===== src/rtl/io_resp_pkg.sv =====
// Shared definitions for io_responder: data width, handshake FSM states and
// the saturating statistics increment.
package io_resp_pkg;

  localparam int DATA_W = 16;
  localparam int CNT_W  = 16;
  localparam logic [CNT_W-1:0] CNT_MAX = '1;

  typedef enum logic [1:0] {
    I_IDLE     = 2'd0,
    I_ACK      = 2'd1,
    I_WAIT_LOW = 2'd2
  } inp_state_e;

  typedef enum logic [1:0] {
    O_IDLE     = 2'd0,
    O_ACK      = 2'd1,
    O_WAIT_LOW = 2'd2
  } out_state_e;

  function automatic logic [CNT_W-1:0] sat_inc(input logic [CNT_W-1:0] v);
    return (v == CNT_MAX) ? v : v + CNT_W'(1);
  endfunction

endpackage


===== src/rtl/io_fifo.sv =====
// Synchronous FIFO with wrapping pointers and a separate occupancy count.
// The head word is presented combinationally so a consumer can take it on the pop edge.
module io_fifo #(
  parameter int DEPTH  = 4,
  parameter int DATA_W = 16
) (
  input  logic              clk,
  input  logic              rst_b,
  input  logic              push_i,
  input  logic [DATA_W-1:0] push_data_i,
  input  logic              pop_i,
  output logic [DATA_W-1:0] head_data_o,
  output logic              empty_o,
  output logic              full_o
);

  localparam int PTR_W = $clog2(DEPTH);
  localparam logic [PTR_W-1:0] PTR_ONE  = PTR_W'(1);
  localparam logic [PTR_W:0]   CNT_ONE  = (PTR_W + 1)'(1);
  localparam logic [PTR_W:0]   FULL_CNT = (PTR_W + 1)'(DEPTH);

  logic [DATA_W-1:0] mem_q [DEPTH];
  logic [PTR_W-1:0]  wr_ptr_q, wr_ptr_d;
  logic [PTR_W-1:0]  rd_ptr_q, rd_ptr_d;
  logic [PTR_W:0]    count_q, count_d;
  logic              do_push, do_pop;

  assign empty_o     = (count_q == '0);
  assign full_o      = (count_q == FULL_CNT);
  assign head_data_o = mem_q[rd_ptr_q];

  // Guard against misuse: never overwrite a full FIFO or pop an empty one.
  assign do_push = push_i & ~full_o;
  assign do_pop  = pop_i & ~empty_o;

  always_comb begin
    wr_ptr_d = wr_ptr_q;
    rd_ptr_d = rd_ptr_q;
    count_d  = count_q;
    if (do_push) begin
      wr_ptr_d = wr_ptr_q + PTR_ONE;
    end
    if (do_pop) begin
      rd_ptr_d = rd_ptr_q + PTR_ONE;
    end
    case ({do_push, do_pop})
      2'b10:   count_d = count_q + CNT_ONE;
      2'b01:   count_d = count_q - CNT_ONE;
      default: count_d = count_q;
    endcase
  end

  always_ff @(posedge clk or negedge rst_b) begin
    if (!rst_b) begin
      wr_ptr_q <= '0;
      rd_ptr_q <= '0;
      count_q  <= '0;
    end else begin
      wr_ptr_q <= wr_ptr_d;
      rd_ptr_q <= rd_ptr_d;
      count_q  <= count_d;
    end
  end

  always_ff @(posedge clk) begin
    if (do_push) begin
      mem_q[wr_ptr_q] <= push_data_i;
    end
  end

endmodule


===== src/rtl/io_responder.sv =====
// CPU-side request/ack responder bridging an input FIFO (src -> CPU) and an
// output FIFO (CPU -> snk). Optional counters enabled by IO_RESPONDER_STATS_EN.
module io_responder
  import io_resp_pkg::*;
#(
  parameter int DEPTH = 4
) (
  input  logic              clk,
  input  logic              rst_b,
  input  logic              inp_req,
  output logic              inp_ack,
  output logic [DATA_W-1:0] inp_data,
  input  logic              out_req,
  input  logic [DATA_W-1:0] out_data,
  output logic              out_ack,
  input  logic              src_valid,
  input  logic [DATA_W-1:0] src_data,
  output logic              src_ready,
  output logic              snk_valid,
  output logic [DATA_W-1:0] snk_data,
  input  logic              snk_ready
`ifdef IO_RESPONDER_STATS_EN
  ,
  output logic [CNT_W-1:0]  inp_count,
  output logic [CNT_W-1:0]  out_count
`endif
);

  logic              in_empty, in_full, in_pop;
  logic [DATA_W-1:0] in_head;
  logic              out_empty, out_full, out_push;

  inp_state_e        inp_state_q, inp_state_d;
  out_state_e        out_state_q, out_state_d;
  logic [DATA_W-1:0] inp_data_q, inp_data_d;

  io_fifo #(
    .DEPTH (DEPTH),
    .DATA_W(DATA_W)
  ) u_in_fifo (
    .clk        (clk),
    .rst_b      (rst_b),
    .push_i     (src_valid & ~in_full),
    .push_data_i(src_data),
    .pop_i      (in_pop),
    .head_data_o(in_head),
    .empty_o    (in_empty),
    .full_o     (in_full)
  );

  io_fifo #(
    .DEPTH (DEPTH),
    .DATA_W(DATA_W)
  ) u_out_fifo (
    .clk        (clk),
    .rst_b      (rst_b),
    .push_i     (out_push),
    .push_data_i(out_data),
    .pop_i      (snk_ready & ~out_empty),
    .head_data_o(snk_data),
    .empty_o    (out_empty),
    .full_o     (out_full)
  );

  assign src_ready = ~in_full;
  assign snk_valid = ~out_empty;
  assign inp_data  = inp_data_q;
  assign inp_ack   = (inp_state_q == I_ACK);
  assign out_ack   = (out_state_q == O_ACK);

  // Input channel: the head word is captured and popped on the accepting edge.
  always_comb begin
    inp_state_d = inp_state_q;
    inp_data_d  = inp_data_q;
    in_pop      = 1'b0;
    case (inp_state_q)
      I_IDLE: begin
        if (inp_req && !in_empty) begin
          in_pop      = 1'b1;
          inp_data_d  = in_head;
          inp_state_d = I_ACK;
        end
      end
      I_ACK:      inp_state_d = I_WAIT_LOW;
      I_WAIT_LOW: if (!inp_req) inp_state_d = I_IDLE;
      default:    inp_state_d = I_IDLE;
    endcase
  end

  // Output channel: fullness is judged on the current occupancy, so a pop on
  // the same edge only makes room for the following edge.
  always_comb begin
    out_state_d = out_state_q;
    out_push    = 1'b0;
    case (out_state_q)
      O_IDLE: begin
        if (out_req && !out_full) begin
          out_push    = 1'b1;
          out_state_d = O_ACK;
        end
      end
      O_ACK:      out_state_d = O_WAIT_LOW;
      O_WAIT_LOW: if (!out_req) out_state_d = O_IDLE;
      default:    out_state_d = O_IDLE;
    endcase
  end

  always_ff @(posedge clk or negedge rst_b) begin
    if (!rst_b) begin
      inp_state_q <= I_IDLE;
      out_state_q <= O_IDLE;
      inp_data_q  <= '0;
    end else begin
      inp_state_q <= inp_state_d;
      out_state_q <= out_state_d;
      inp_data_q  <= inp_data_d;
    end
  end

`ifdef IO_RESPONDER_STATS_EN
  logic [CNT_W-1:0] inp_count_q, inp_count_d;
  logic [CNT_W-1:0] out_count_q, out_count_d;

  assign inp_count_d = inp_ack ? sat_inc(inp_count_q) : inp_count_q;
  assign out_count_d = out_ack ? sat_inc(out_count_q) : out_count_q;
  assign inp_count   = inp_count_q;
  assign out_count   = out_count_q;

  always_ff @(posedge clk or negedge rst_b) begin
    if (!rst_b) begin
      inp_count_q <= '0;
      out_count_q <= '0;
    end else begin
      inp_count_q <= inp_count_d;
      out_count_q <= out_count_d;
    end
  end
`endif

endmodule


===== config.mk =====
export PLATFORM = ihp-sg13g2
export DESIGN_NAME = io_responder
export DESIGN_NICKNAME = d
export VERILOG_FILES = /design/src/rtl/io_resp_pkg.sv /design/src/rtl/io_fifo.sv /design/src/rtl/io_responder.sv
export SDC_FILE = /design/constraint.sdc
export NUM_CORES = 1
export LEC_CHECK = 0
export BUFFER_PORTS_ARGS = -buffer_cell sg13g2_buf_2
export CORE_MARGIN = 22
export CORE_UTILIZATION = 44
export DETAILED_ROUTE_END_ITERATION = 12
export PLACE_DENSITY_LB_ADDON = 0.2
export SYNTH_ARGS = -nofsm -noshare
export SYNTH_HDL_FRONTEND = slang
export SYNTH_HIERARCHICAL = 1
export SYNTH_SLANG_ARGS = --single-unit

===== constraint.sdc =====
create_clock -name clk -period 2.35 [get_ports clk]
set_input_delay 0.47 -clock clk [delete_from_list [all_inputs] [get_ports clk]]
set_output_delay 0.47 -clock clk [all_outputs]
set_load 0.02 [all_outputs]

==> results of run 1 <==
-- cells in the mapped netlist --
library cell  instances
mux4_1               32
nor4_1                3
mux2_2               20
nor2b_1               8
and2_1                1
nand2_1               8
inv_4                 1
xor2_1                3
and3_1                1
tiehi                 2
buf_4                 4
nor2_2                2
or4_2                 1
dfrbpq_1            162
nor3_2                3
buf_16                2
o21ai_1               6
mux2_1              127
buf_8                 7
buf_1                 5
a21oi_1               7
inv_1                 7
nor3_1                6
nand3b_1              5
nand2b_1              9
buf_2                 8
nor2_1                4
nand3_1               3
nor4_2                1
xnor2_1               5
a21o_1                1
nand2_2               2
and2_2                1
and4_1                2
-- registers in the layout, summed over array words and instances (netlist names) --
register	cells
u_out_fifo/count_q	3
u_in_fifo/wr_ptr_q	2
u_out_fifo/wr_ptr_q	2
u_in_fifo/count_q	3
out_state_q	2
inp_data	16
u_out_fifo/mem_q	64
u_in_fifo/mem_q	64
u_in_fifo/rd_ptr_q	2
inp_state_q	2
u_out_fifo/rd_ptr_q	2
-- cell type report --
| class | count | area (um^2) |
|---|---|---|
| Multi-Input combinational cell | 261 | 4780 |
| Clock buffer | 49 | 1500 |
| Inverter | 8 | 49.0 |
| Fill cell | 1495 | 13200 |
| Clock inverter | 2 | 10.9 |
| Sequential cell | 162 | 7940 |
| Tie cell | 128 | 929 |
| Timing Repair Buffer | 109 | 942 |
-- worst max-delay path by stage --
stage | slack (ns) | end | startpoint
5_1_grt | 0.37 | u_in_fifo/mem_q[1][10]$_DFFE_PP_ | u_in_fifo/count_q[1]$_DFFE_PN0P_
2_1_floorplan | 0.80 | u_out_fifo/mem_q[1][0]$_DFFE_PP_ | out_req
4_1_cts | 0.44 | snk_data[0] | u_out_fifo/rd_ptr_q[0]$_DFFE_PN0P_
6_report | 0.48 | snk_data[4] | u_out_fifo/rd_ptr_q[0]$_DFFE_PN0P_
3_3_place_gp | 0.47 | u_in_fifo/mem_q[1][9]$_DFFE_PP_ | src_valid
3_5_place_dp | 0.45 | u_in_fifo/mem_q[1][9]$_DFFE_PP_ | src_valid
-- through the flow --
| step | power, uW | utilization (%) | hold WS (ns) |
|---|---|---|---|
| after floorplan | 8690 | - | 0.252 |
| after global placement | 9400 | 49.8 | 0.268 |
| after detailed placement | 9490 | 49.8 | 0.271 |
| after CTS | 12400 | 55.0 | 0.260 |
| after global routing | 12900 | 55.0 | 0.249 |
| final | 12300 | 55.0 | 0.279 |
-- routing by layer --
layer,vias to the layer above,share of wire (%)
Metal1,2248,-
Metal2,1881,54
Metal3,20,46
Metal4,0,0.40
Metal5,-,0
-- cell families (layout without fill, tap and decap cells) --
family | after synthesis | after routing | share of synthesized area, %
compound gates | 14 | 14 | 0.989
xor+xnor | 8 | 8 | 0.879
mux | 179 | 179 | 29.7
simple gates | 60 | 60 | 4.63
other cells | 2 | 128 | 0.110
buf+inv | 34 | 168 | 3.57
flops | 162 | 162 | 60.1
-- power groups by stage --
stage               registers [uW]  clock network, uW  logic (uW)
finish                        6200               2920        3220
global route                  6330               3090        3470
CTS                           6220               2960        3270
detailed placement            6250                  0        3240
global placement              6200                  0        3200
floorplan                     6080                  0        2610
==> impl_results.md, run 1 <==
- Yosys top cell area share: 60.1%
- Final antenna diode count: 0
- GRT Residual Overflow: 0
- Power Dens Cells: 764 mW/mm^2
- First-pass GRT wire length: 32.9 mm
- Dpl cells: 668
- Critical Path Fanout Max: 6
- GRT Metal2 Usage: 15.0%
- Post-synthesis sequential area ratio: 60.1%
- Delay-heaviest family, CP: buffers and inverters
- Post-CTS Setup Bufs: 0
- Initial DRC Count: 106
- RR Endpoint: u_in_fifo/mem_q[1][7]$_DFFE_PP_
- Row count: 45
- Die area: 0.0472 mm^2
- Antenna Nets Post-Route: 0
- Outcome: finished, violations left
- Count of cell types in the netlist: 34
- Metal3 WL: 9.49 mm
- Achievable Freq: 0.536 GHz
- TritonCTS clock tree: built
- HPWL Detailed: 15.5 mm
- TritonRoute pass-1 iters: 4
- Gpl congestion: 0.526
- Vias per cell: 5.77
- Tapcells: 0
- Detail Route Metal4 WL: 84 um
- CTS root buffer: buf_8
- Flop pwr share: 50.3%
- Share of layout cells above drive strength 1: ~22%
- LEAKAGE: 0.949 uW
- Clock buffer depth: 3
- Most frequent cells in the layout: 162 x dfrbpq_1, 128 x tiehi, 127 x mux2_1
- Crit-path slowest cell: buf_1
- RSZ-0062 raised after global routing: no
- Synth top area cells: dfrbpq_1 60%, mux2_1 17%, mux4_1 9.2%
- CP endpoint kind: primary output
- GRT Total Usage: approximately 6%
- Metal2 Wirelength: 11.2 mm
- WP depth: 3
- Total negative slack: 0 ns
- Die Width: 217 um
- IO Pins: 74
- PostCTS Resize Cnt: 0
- Grt peak-use layer: Metal2
- Post-Route WL: 20.8 mm
- Startpoint types: flop
- Routed vias: 4149
- Most common cell after layout, fill and taps aside: dfrbpq_1
- Final Max Tran Viols: 0
- Post-Place Setup Slack: 0.448 ns
- Final setup vio count: 0
- Reg2Reg Setup Slack: 0.56 ns
- Cell taking the most area after synthesis: dfrbpq_1
- HP Class: primary input to async pin
- Chip Height: 217 um
- Max incr delay on CP: 0.32 ns
- Critical path type: flop to primary output
- Hold Fails Final Rpt: 0
- H-tree depth: 5
- Starting Density: 44.9%
- GRT Metal4 Usage: 0%
- Number of buffers and inverters on the critical path: 2
- Final non-filler cell total: 719
- Largest net degree at the start of global routing: 17
- Seq cells post-synth: 162
- Initial antenna violation count: 0
- Syn Std Cell Area: 0.0132 mm^2
- Crit-path cells: buf_1 > mux4_1 > buf_2
- Switching portion of total power: a little over a fifth
- Net switching power: 2680 uW
- Vias in the first global route: 4786
- Drt drc: 0
- DP Area: 0.0146 mm^2
- Finished Cell Area: 0.0162 mm^2
- Port buffer count: 73
- Reg clk slew, reported paths: 0.03 ns
- Mapped Cells: 459
- Cell Int Power: 9650 uW
- Min Clock Period, post-route: 1.87 ns
- Hold buffers post-CTS: 0
- Core area: 0.0294 mm^2
- Measured slew at the worst slew-check pin: roughly 0.37 ns
- Yosys warns: 5
- Slew headroom: 85.2%
- Worst endpoint required time: about 1.9 ns
- Num CTS Buffers: between 40 and 50
- Worst Clk Skew: approximately 0.0033 ns
- Failing checks: fanout limit
- Reg2reg start: u_in_fifo/count_q[1]$_DFFE_PN0P_
- Synthesized area per cell: 28.8 um^2
- Clock power share: approximately a quarter
- Final period utilization: between 70% and 80%
- VDD IR max: around 4.6 mV
- Combinational share of power: 26.1%
- Clock Sinks: 162
- R2R cell count: 8
- Worst EP arrival: about 1.4 ns
- Metal3 usage: under 10%
- Final-stage net count: approximately 760
- Max-fanout violation count: 1
- Max-cap violation count: 0
- Area Growth Syn to Fin: 22.3%
- Skew-Pair Late Insertion Delay: 0.37 ns
- Avg WL per Cell: 28.9 um
- Final worst slack: 0.484 ns
Note: power is estimated with default switching activity, not from simulation.
==> inputs of run 2 (changes only) <==
- clock period: 2.35 -> 1.8 ns (I/O delays scaled with it)
==> run 2 against run 1 <==
Against the previous run:
- the flow still finishes with violations (fanout limit)
- global-route usage hardly changed
- hold slack worse by 0.11 ns
- first-iteration DRC count is 0.94% higher
- count of clock-buffer cells in the layout stayed put
- power is 31% higher
- flip-flop and latch count stayed put
- die area stayed put
- wire length is 0.97% higher
- highest routed layer unchanged
==> impl_results.md, run 2 (same netlist as run 1, synthesis figures left out) <==
- Metal3 WL: 9.16 mm (-3.5%)
- Outcome: finished, violations left
- Final-stage net count: 762 (+0.66%)
- Metal2 Wirelength: 11.7 mm (+4.1%)
- Measured slew at the worst slew-check pin: 0.396 ns (+0.0263 ns)
- Critical path startpoint: u_out_fifo/count_q[1]$_DFFE_PN0P_
- Final setup vio count: 0 (unchanged)
- Share of layout cells above drive strength 1: 23.1% (+0.81 points)
- Detail Route Metal4 WL: 154 um (+83%)
- Vias per cell: 5.69 (-1.4%)
- Final total power: 16200 uW (+31%)
- Starting Density: 44.9% (unchanged)
- Drt drc: 0 (unchanged)
- Avg WL per Cell: 29.0 um (+0.27%)
- Startpoint types: flop
- CTS root buffer: buf_8
- Area Growth Syn to Fin: 23.4%
- HP Class: primary input to flop
- RSZ-0062 raised after global routing: no
- Clock buffer depth: 3 (unchanged)
- Port buffer count: 73 (unchanged)
- IO Pins: 74 (unchanged)
- Reg2Reg Setup Slack: 0.14 ns (-0.42 ns)
- Clock Sinks: 162 (unchanged)
- HPWL Detailed: 15.8 mm (+1.8%)
- GRT Metal4 Usage: 0% (unchanged)
- Failing checks: fanout limit
- TritonRoute pass-1 iters: 5 (+1)
- Gpl congestion: 0.525 (about the same)
- Post-Route WL: 21.0 mm (+0.97%)
- Max-cap violation count: 0 (unchanged)
- H-tree depth: 5 (unchanged)
- Skew-Pair Late Insertion Delay: 0.37 ns (about the same)
- GRT Metal2 Usage: 15.2% (+0.27 points)
- Tapcells: 0 (unchanged)
- VDD IR max: 9.04 mV (+98%)
- Die Width: 217 um (unchanged)
- RR Endpoint: u_out_fifo/mem_q[2][0]$_DFFE_PP_
- LEAKAGE: 0.944 uW (-0.53%)
- PostCTS Resize Cnt: 0 (unchanged)
- Power Dens Cells: 993 mW/mm^2 (+30%)
- Worst EP arrival: 1.91 ns (+0.51 ns)
- Reg2reg start: u_out_fifo/count_q[1]$_DFFE_PN0P_
- Chip Height: 217 um (unchanged)
- Die area: 0.0472 mm^2 (unchanged)
- CP endpoint kind: flop
- Row count: 45 (unchanged)
- GRT Residual Overflow: 0 (unchanged)
- Critical Path Fanout Max: 8 (+2)
- # fillers: 1491 (-0.27%)
- Most frequent cells in the layout: 162 x dfrbpq_1, 128 x tiehi, 127 x mux2_1
- GRT Total Usage: 6.10% (+0.0082 points)
- First-pass GRT wire length: 33.1 mm (+0.46%)
- Vias in the first global route: 4760 (-0.54%)
- CP endpoint: u_out_fifo/mem_q[2][0]$_DFFE_PP_
- Total negative slack: 0 ns (unchanged)
- Hold buffers post-CTS: 0 (unchanged)
- Final Max Tran Viols: 0 (unchanged)
- R2R cell count: 8 (unchanged)
- Max-fanout violation count: 1 (unchanged)
- Core area: 0.0294 mm^2 (unchanged)
- Metal3 usage: 9.78% (-0.18 points)
- Critical path type: flop to flop
- Worst Clk Skew: 0.00358 ns (+0.000292 ns)
- TritonCTS clock tree: built
- Hold Fails Final Rpt: 0 (unchanged)
- Min Clock Period, post-route: 1.66 ns
- Initial DRC Count: 107 (+0.94%)
- Initial antenna violation count: 0 (unchanged)
- Most common cell after layout, fill and taps aside: dfrbpq_1
- Achievable Freq: 0.603 GHz
- Antenna Nets Post-Route: 0 (unchanged)
- Reg clk slew, reported paths: 0.03 ns (about the same)
- Slew headroom: 84.2% (-1.0 points)
- Largest net degree at the start of global routing: 17 (unchanged)
- Core Util, Final: 55.4% (+0.47 points)
- Hold_ws: 0.172 ns (-0.107 ns)
- Final antenna diode count: 0 (unchanged)
- Grt peak-use layer: Metal2
- Worst endpoint required time: 2.05 ns (+0.17 ns)
- Final period utilization: between 90% and 100%
- Routed vias: 4121 (-0.67%)
- Post-CTS Setup Bufs: 0 (unchanged)
- Num CTS Buffers: 49 (unchanged)
==> run 2: worst max-delay path, cell delays in order (launching register included) <==
cell and delay, ns:
dfrbpq_1 0.27, nor2_2 0.06, nand2_2 0.07, inv_4 0.05
nor4_1 0.28, nor2b_1 0.19, and3_1 0.30, buf_1 0.16
mux2_1 0.17
==> run 2: through the flow <==
| stage | instance area, um^2 | setup slack, ns | cells |
|---|---|---|---|
| 4_1_cts | 16300 | 0.0939 | 724 |
| 5_1_grt | 16300 | 0.0137 | 724 |
| 6_report | 16300 | 0.142 | 724 |
| 3_3_place_gp | 14800 | 0.173 | 673 |
| 2_1_floorplan | 14100 | 0.316 | 585 |
| 3_5_place_dp | 14800 | 0.124 | 673 |
==> run 2: how the worst min path moves through the flow <==
stage | startpoint | to | slack [ns] | cells past startpoint
3_5_place_dp | out_state_q[0]$_DFFE_PN0P_ | out_state_q[0]$_DFFE_PN0P_ | 0.27 | 1
5_1_grt | out_req | out_state_q[0]$_DFFE_PN0P_ | 0.15 | 3
4_1_cts | out_req | out_state_q[0]$_DFFE_PN0P_ | 0.15 | 3
6_report | out_req | out_state_q[0]$_DFFE_PN0P_ | 0.17 | 3
3_3_place_gp | out_state_q[0]$_DFFE_PN0P_ | out_state_q[0]$_DFFE_PN0P_ | 0.27 | 1
2_1_floorplan | out_state_q[0]$_DFFE_PN0P_ | out_state_q[0]$_DFFE_PN0P_ | 0.25 | 1
==> run 2: area by class of cell <==
type	count	area [um^2]	area share, %
clock inverter	2	10.9	0.0668
multi-input combinational	261	4780	29.3
clock buffer	49	1500	9.23
inverter	8	49.0	0.301
timing repair buffer	114	1080	6.63
sequential	162	7940	48.7
tie	128	929	5.70
==> run 2: power by group <==
part / internal, uW / total [uW] / switching [uW]
Combinational: 2650 / 4260 / 1610
Clock: 2640 / 3810 / 1170
Sequential: 7370 / 8110 / 732
==> run 2: routing by layer <==
| metal | vias to the layer above | part of all wire, % |
|---|---|---|
| Metal5 | - | 0 |
| Metal2 | 1843 | 56 |
| Metal4 | 0 | 0.73 |
| Metal1 | 2244 | - |
| Metal3 | 34 | 44 |
==> inputs of run 3 (changes only) <==
- CELL_PAD_IN_SITES_DETAIL_PLACEMENT: unset -> 2
- CELL_PAD_IN_SITES_GLOBAL_PLACEMENT: unset -> 2
==> run 3 against run 2 <==
Against the previous run:
- the flow still finishes with violations (fanout limit)
- power rose by 1.1%
- setup slack got worse by 0.026 ns
- core utilization fell by 0.062 points
- register-to-register slack improved by 0.02 ns
- wire length rose by 18%
- combinational power rose by 3%
- sequential power barely moved
- largest power group unchanged
- highest routed layer unchanged
==> impl_results.md, run 3 (same netlist as run 1, synthesis figures left out) <==
- Outcome: finished, violations left
- Failing checks: fanout limit
- Crit-path cells: buf_2 > mux4_1 > buf_2
- Worst EP arrival: 1.32 ns (-0.59 ns)
- Most frequent cells in the layout: 162 x dfrbpq_1, 128 x tiehi, 127 x mux2_1
- Area Growth Syn to Fin: 23.2%
- TritonCTS clock tree: built
- Worst endpoint required time: 1.44 ns (-0.61 ns)
- LEAKAGE: 0.935 uW (-0.95%)
- Measured slew at the worst slew-check pin: 0.421 ns (+0.0246 ns)
- PostCTS Resize Cnt: 0 (unchanged)
- Combinational share of power: 26.8% (+0.5 points)
- Largest net degree at the start of global routing: 17 (unchanged)
- Initial DRC Count: 122 (+14%)
- # fillers: 1589 (+6.6%)
- Power Dens Cells: 1000 mW/mm^2 (+1.2%)
- Startpoint types: flop
- Crit-path slowest cell: dfrbpq_1
- Delay-heaviest family, CP: buffers and inverters
- Most common cell after layout, fill and taps aside: dfrbpq_1
- Vias per cell: 5.86 (+2.9%)
- Final-stage net count: 765 (+0.39%)
- Vias in the first global route: 5049 (+6.1%)
- Final total power: 16300 uW (+1.1%)
- HP Class: primary input to flop
- Register area: 0.00794 mm^2 (unchanged)
- Worst Clk Skew: 0.00422 ns (+0.000635 ns)
- Max incr delay on CP: 0.29 ns (about the same)
- Port buffer count: 73 (unchanged)
- Number of buffers and inverters on the critical path: 2 (unchanged)
- Drt drc: 0 (unchanged)
- Die area: 0.0472 mm^2 (unchanged)
- RSZ-0062 raised after global routing: no
- Initial antenna violation count: 0 (unchanged)
- Chip Height: 217 um (unchanged)
- GRT Total Usage: 7.24% (+1.1 points)
- Hold Fails Final Rpt: 0 (unchanged)
- Num CTS Buffers: 49 (unchanged)
- Avg WL per Cell: 34.0 um (+17%)
- H-tree depth: 5 (unchanged)
- VDD IR max: 11.6 mV (+28%)
- GRT Residual Overflow: 0 (unchanged)
- Min Clock Period, post-route: 1.68 ns (+0.0263 ns)
- Routed vias: 4257 (+3.3%)
- Flop pwr share: 49.8% (-0.3 points)
- First-pass GRT wire length: 38.5 mm (+17%)
- Switching portion of total power: 22.6% (+0.89 points)
- Skew-Pair Late Insertion Delay: 0.37 ns (about the same)
- Reg clk slew, reported paths: 0.03 ns (about the same)
- Gpl congestion: 0.518 (-1.5%)
- Post-Route WL: 24.7 mm (+18%)
- Hold buffers post-CTS: 0 (unchanged)
- Multi-input gate area: 0.00478 mm^2 (unchanged)
- Clock power share: 23.5% (about the same)
- CTS root buffer: buf_8
- IO Pins: 74 (unchanged)
- Total negative slack: 0 ns (unchanged)
- Core area: 0.0294 mm^2 (unchanged)
- Share of layout cells above drive strength 1: 23.4% (+0.32 points)
- TritonRoute pass-1 iters: 4 (-1)
- Worst path most repeated cell: buf_2
- Net switching power: 3690 uW (+5.2%)
- Final Max Tran Viols: 0 (unchanged)
- CP endpoint kind: primary output
- Max-fanout violation count: 1 (unchanged)
- Final setup vio count: 0 (unchanged)
- Achievable Freq: 0.594 GHz (-1.6%)
- Max-cap violation count: 0 (unchanged)
- HPWL Detailed: 18.0 mm (+14%)
- Post-CTS Setup Bufs: 0 (unchanged)
- Final antenna diode count: 0 (unchanged)
- Critical Path Fanout Max: 7 (-1)
- Row count: 45 (unchanged)
- Starting Density: 44.9% (unchanged)
- Clock buffer depth: 3 (unchanged)
- Die Width: 217 um (unchanged)
- Slew headroom: 83.2% (-0.98 points)
- Cell Int Power: 12700 uW (about the same)
- Final period utilization: 93.6% (+1.5 points)
- Antenna Nets Post-Route: 0 (unchanged)
- Clock Sinks: 162 (unchanged)
- Tapcells: 0 (unchanged)
- Critical path type: flop to primary output
==> run 3: path summary, 6_finish.rpt <==
kind,to,depth (start not counted),slack [ns],from
setup reg to reg,u_out_fifo/mem_q[3][4]$_DFFE_PP_,8,0.16,u_out_fifo/count_q[2]$_DFFE_PN0P_
hold / removal,out_state_q[0]$_DFFE_PN0P_,3,0.18,out_req
hold reg to reg,out_state_q[0]$_DFFE_PN0P_,1,0.29,out_state_q[0]$_DFFE_PN0P_
setup / recovery,snk_data[9],3,0.12,u_out_fifo/rd_ptr_q[0]$_DFFE_PN0P_
min in group asynchronous,u_out_fifo/wr_ptr_q[1]$_DFFE_PN0P_,1,0.22,rst_b
max in group asynchronous,inp_data[14]$_DFFE_PN0P_,2,1.22,rst_b
==> run 3: metal layers <==
layer   routed length [um]  global-route usage (%)
Metal2               15200                    20.0
Metal3                9510                    10.1
Metal4                  31                       0
Metal5                   0                       0
==> run 3: area by class of cell <==
cell class	instances	area share [%]
timing repair buffer	117	6.52
sequential	162	48.8
multi-input combinational	261	29.4
inverter	8	0.301
clock buffer	49	9.24
clock inverter	2	0.0669
tie	128	5.71
==> run 3: per-stage QoR <==
stage	hold slack (ns)	util (%)	instance area (um^2)	instances	setup WS [ns]
2_1_floorplan	0.252	-	14100	585	0.316
3_3_place_gp	0.269	50.2	14800	676	0.169
3_5_place_dp	0.285	50.2	14800	676	0.0961
4_1_cts	0.140	55.4	16300	727	0.0577
5_1_grt	0.165	55.4	16300	727	0.00713
6_report	0.181	55.4	16300	727	0.116
==> run 3: tightest hold or removal path, delay by kind of cell <==
kind / cells / cell delay [ns]
buffers and inverters: 2 / 0.11
and+or+nand+nor: 1 / 0.05
==> run 3: power by group through the flow <==
stage / Combinational, uW / Clock [uW] / Sequential (uW)
floorplan: 3410 / 0 / 7930
global placement: 4290 / 0 / 8090
detailed placement: 4410 / 0 / 8180
CTS: 4460 / 3880 / 8160
global route: 4740 / 4040 / 8300
finish: 4380 / 3830 / 8130
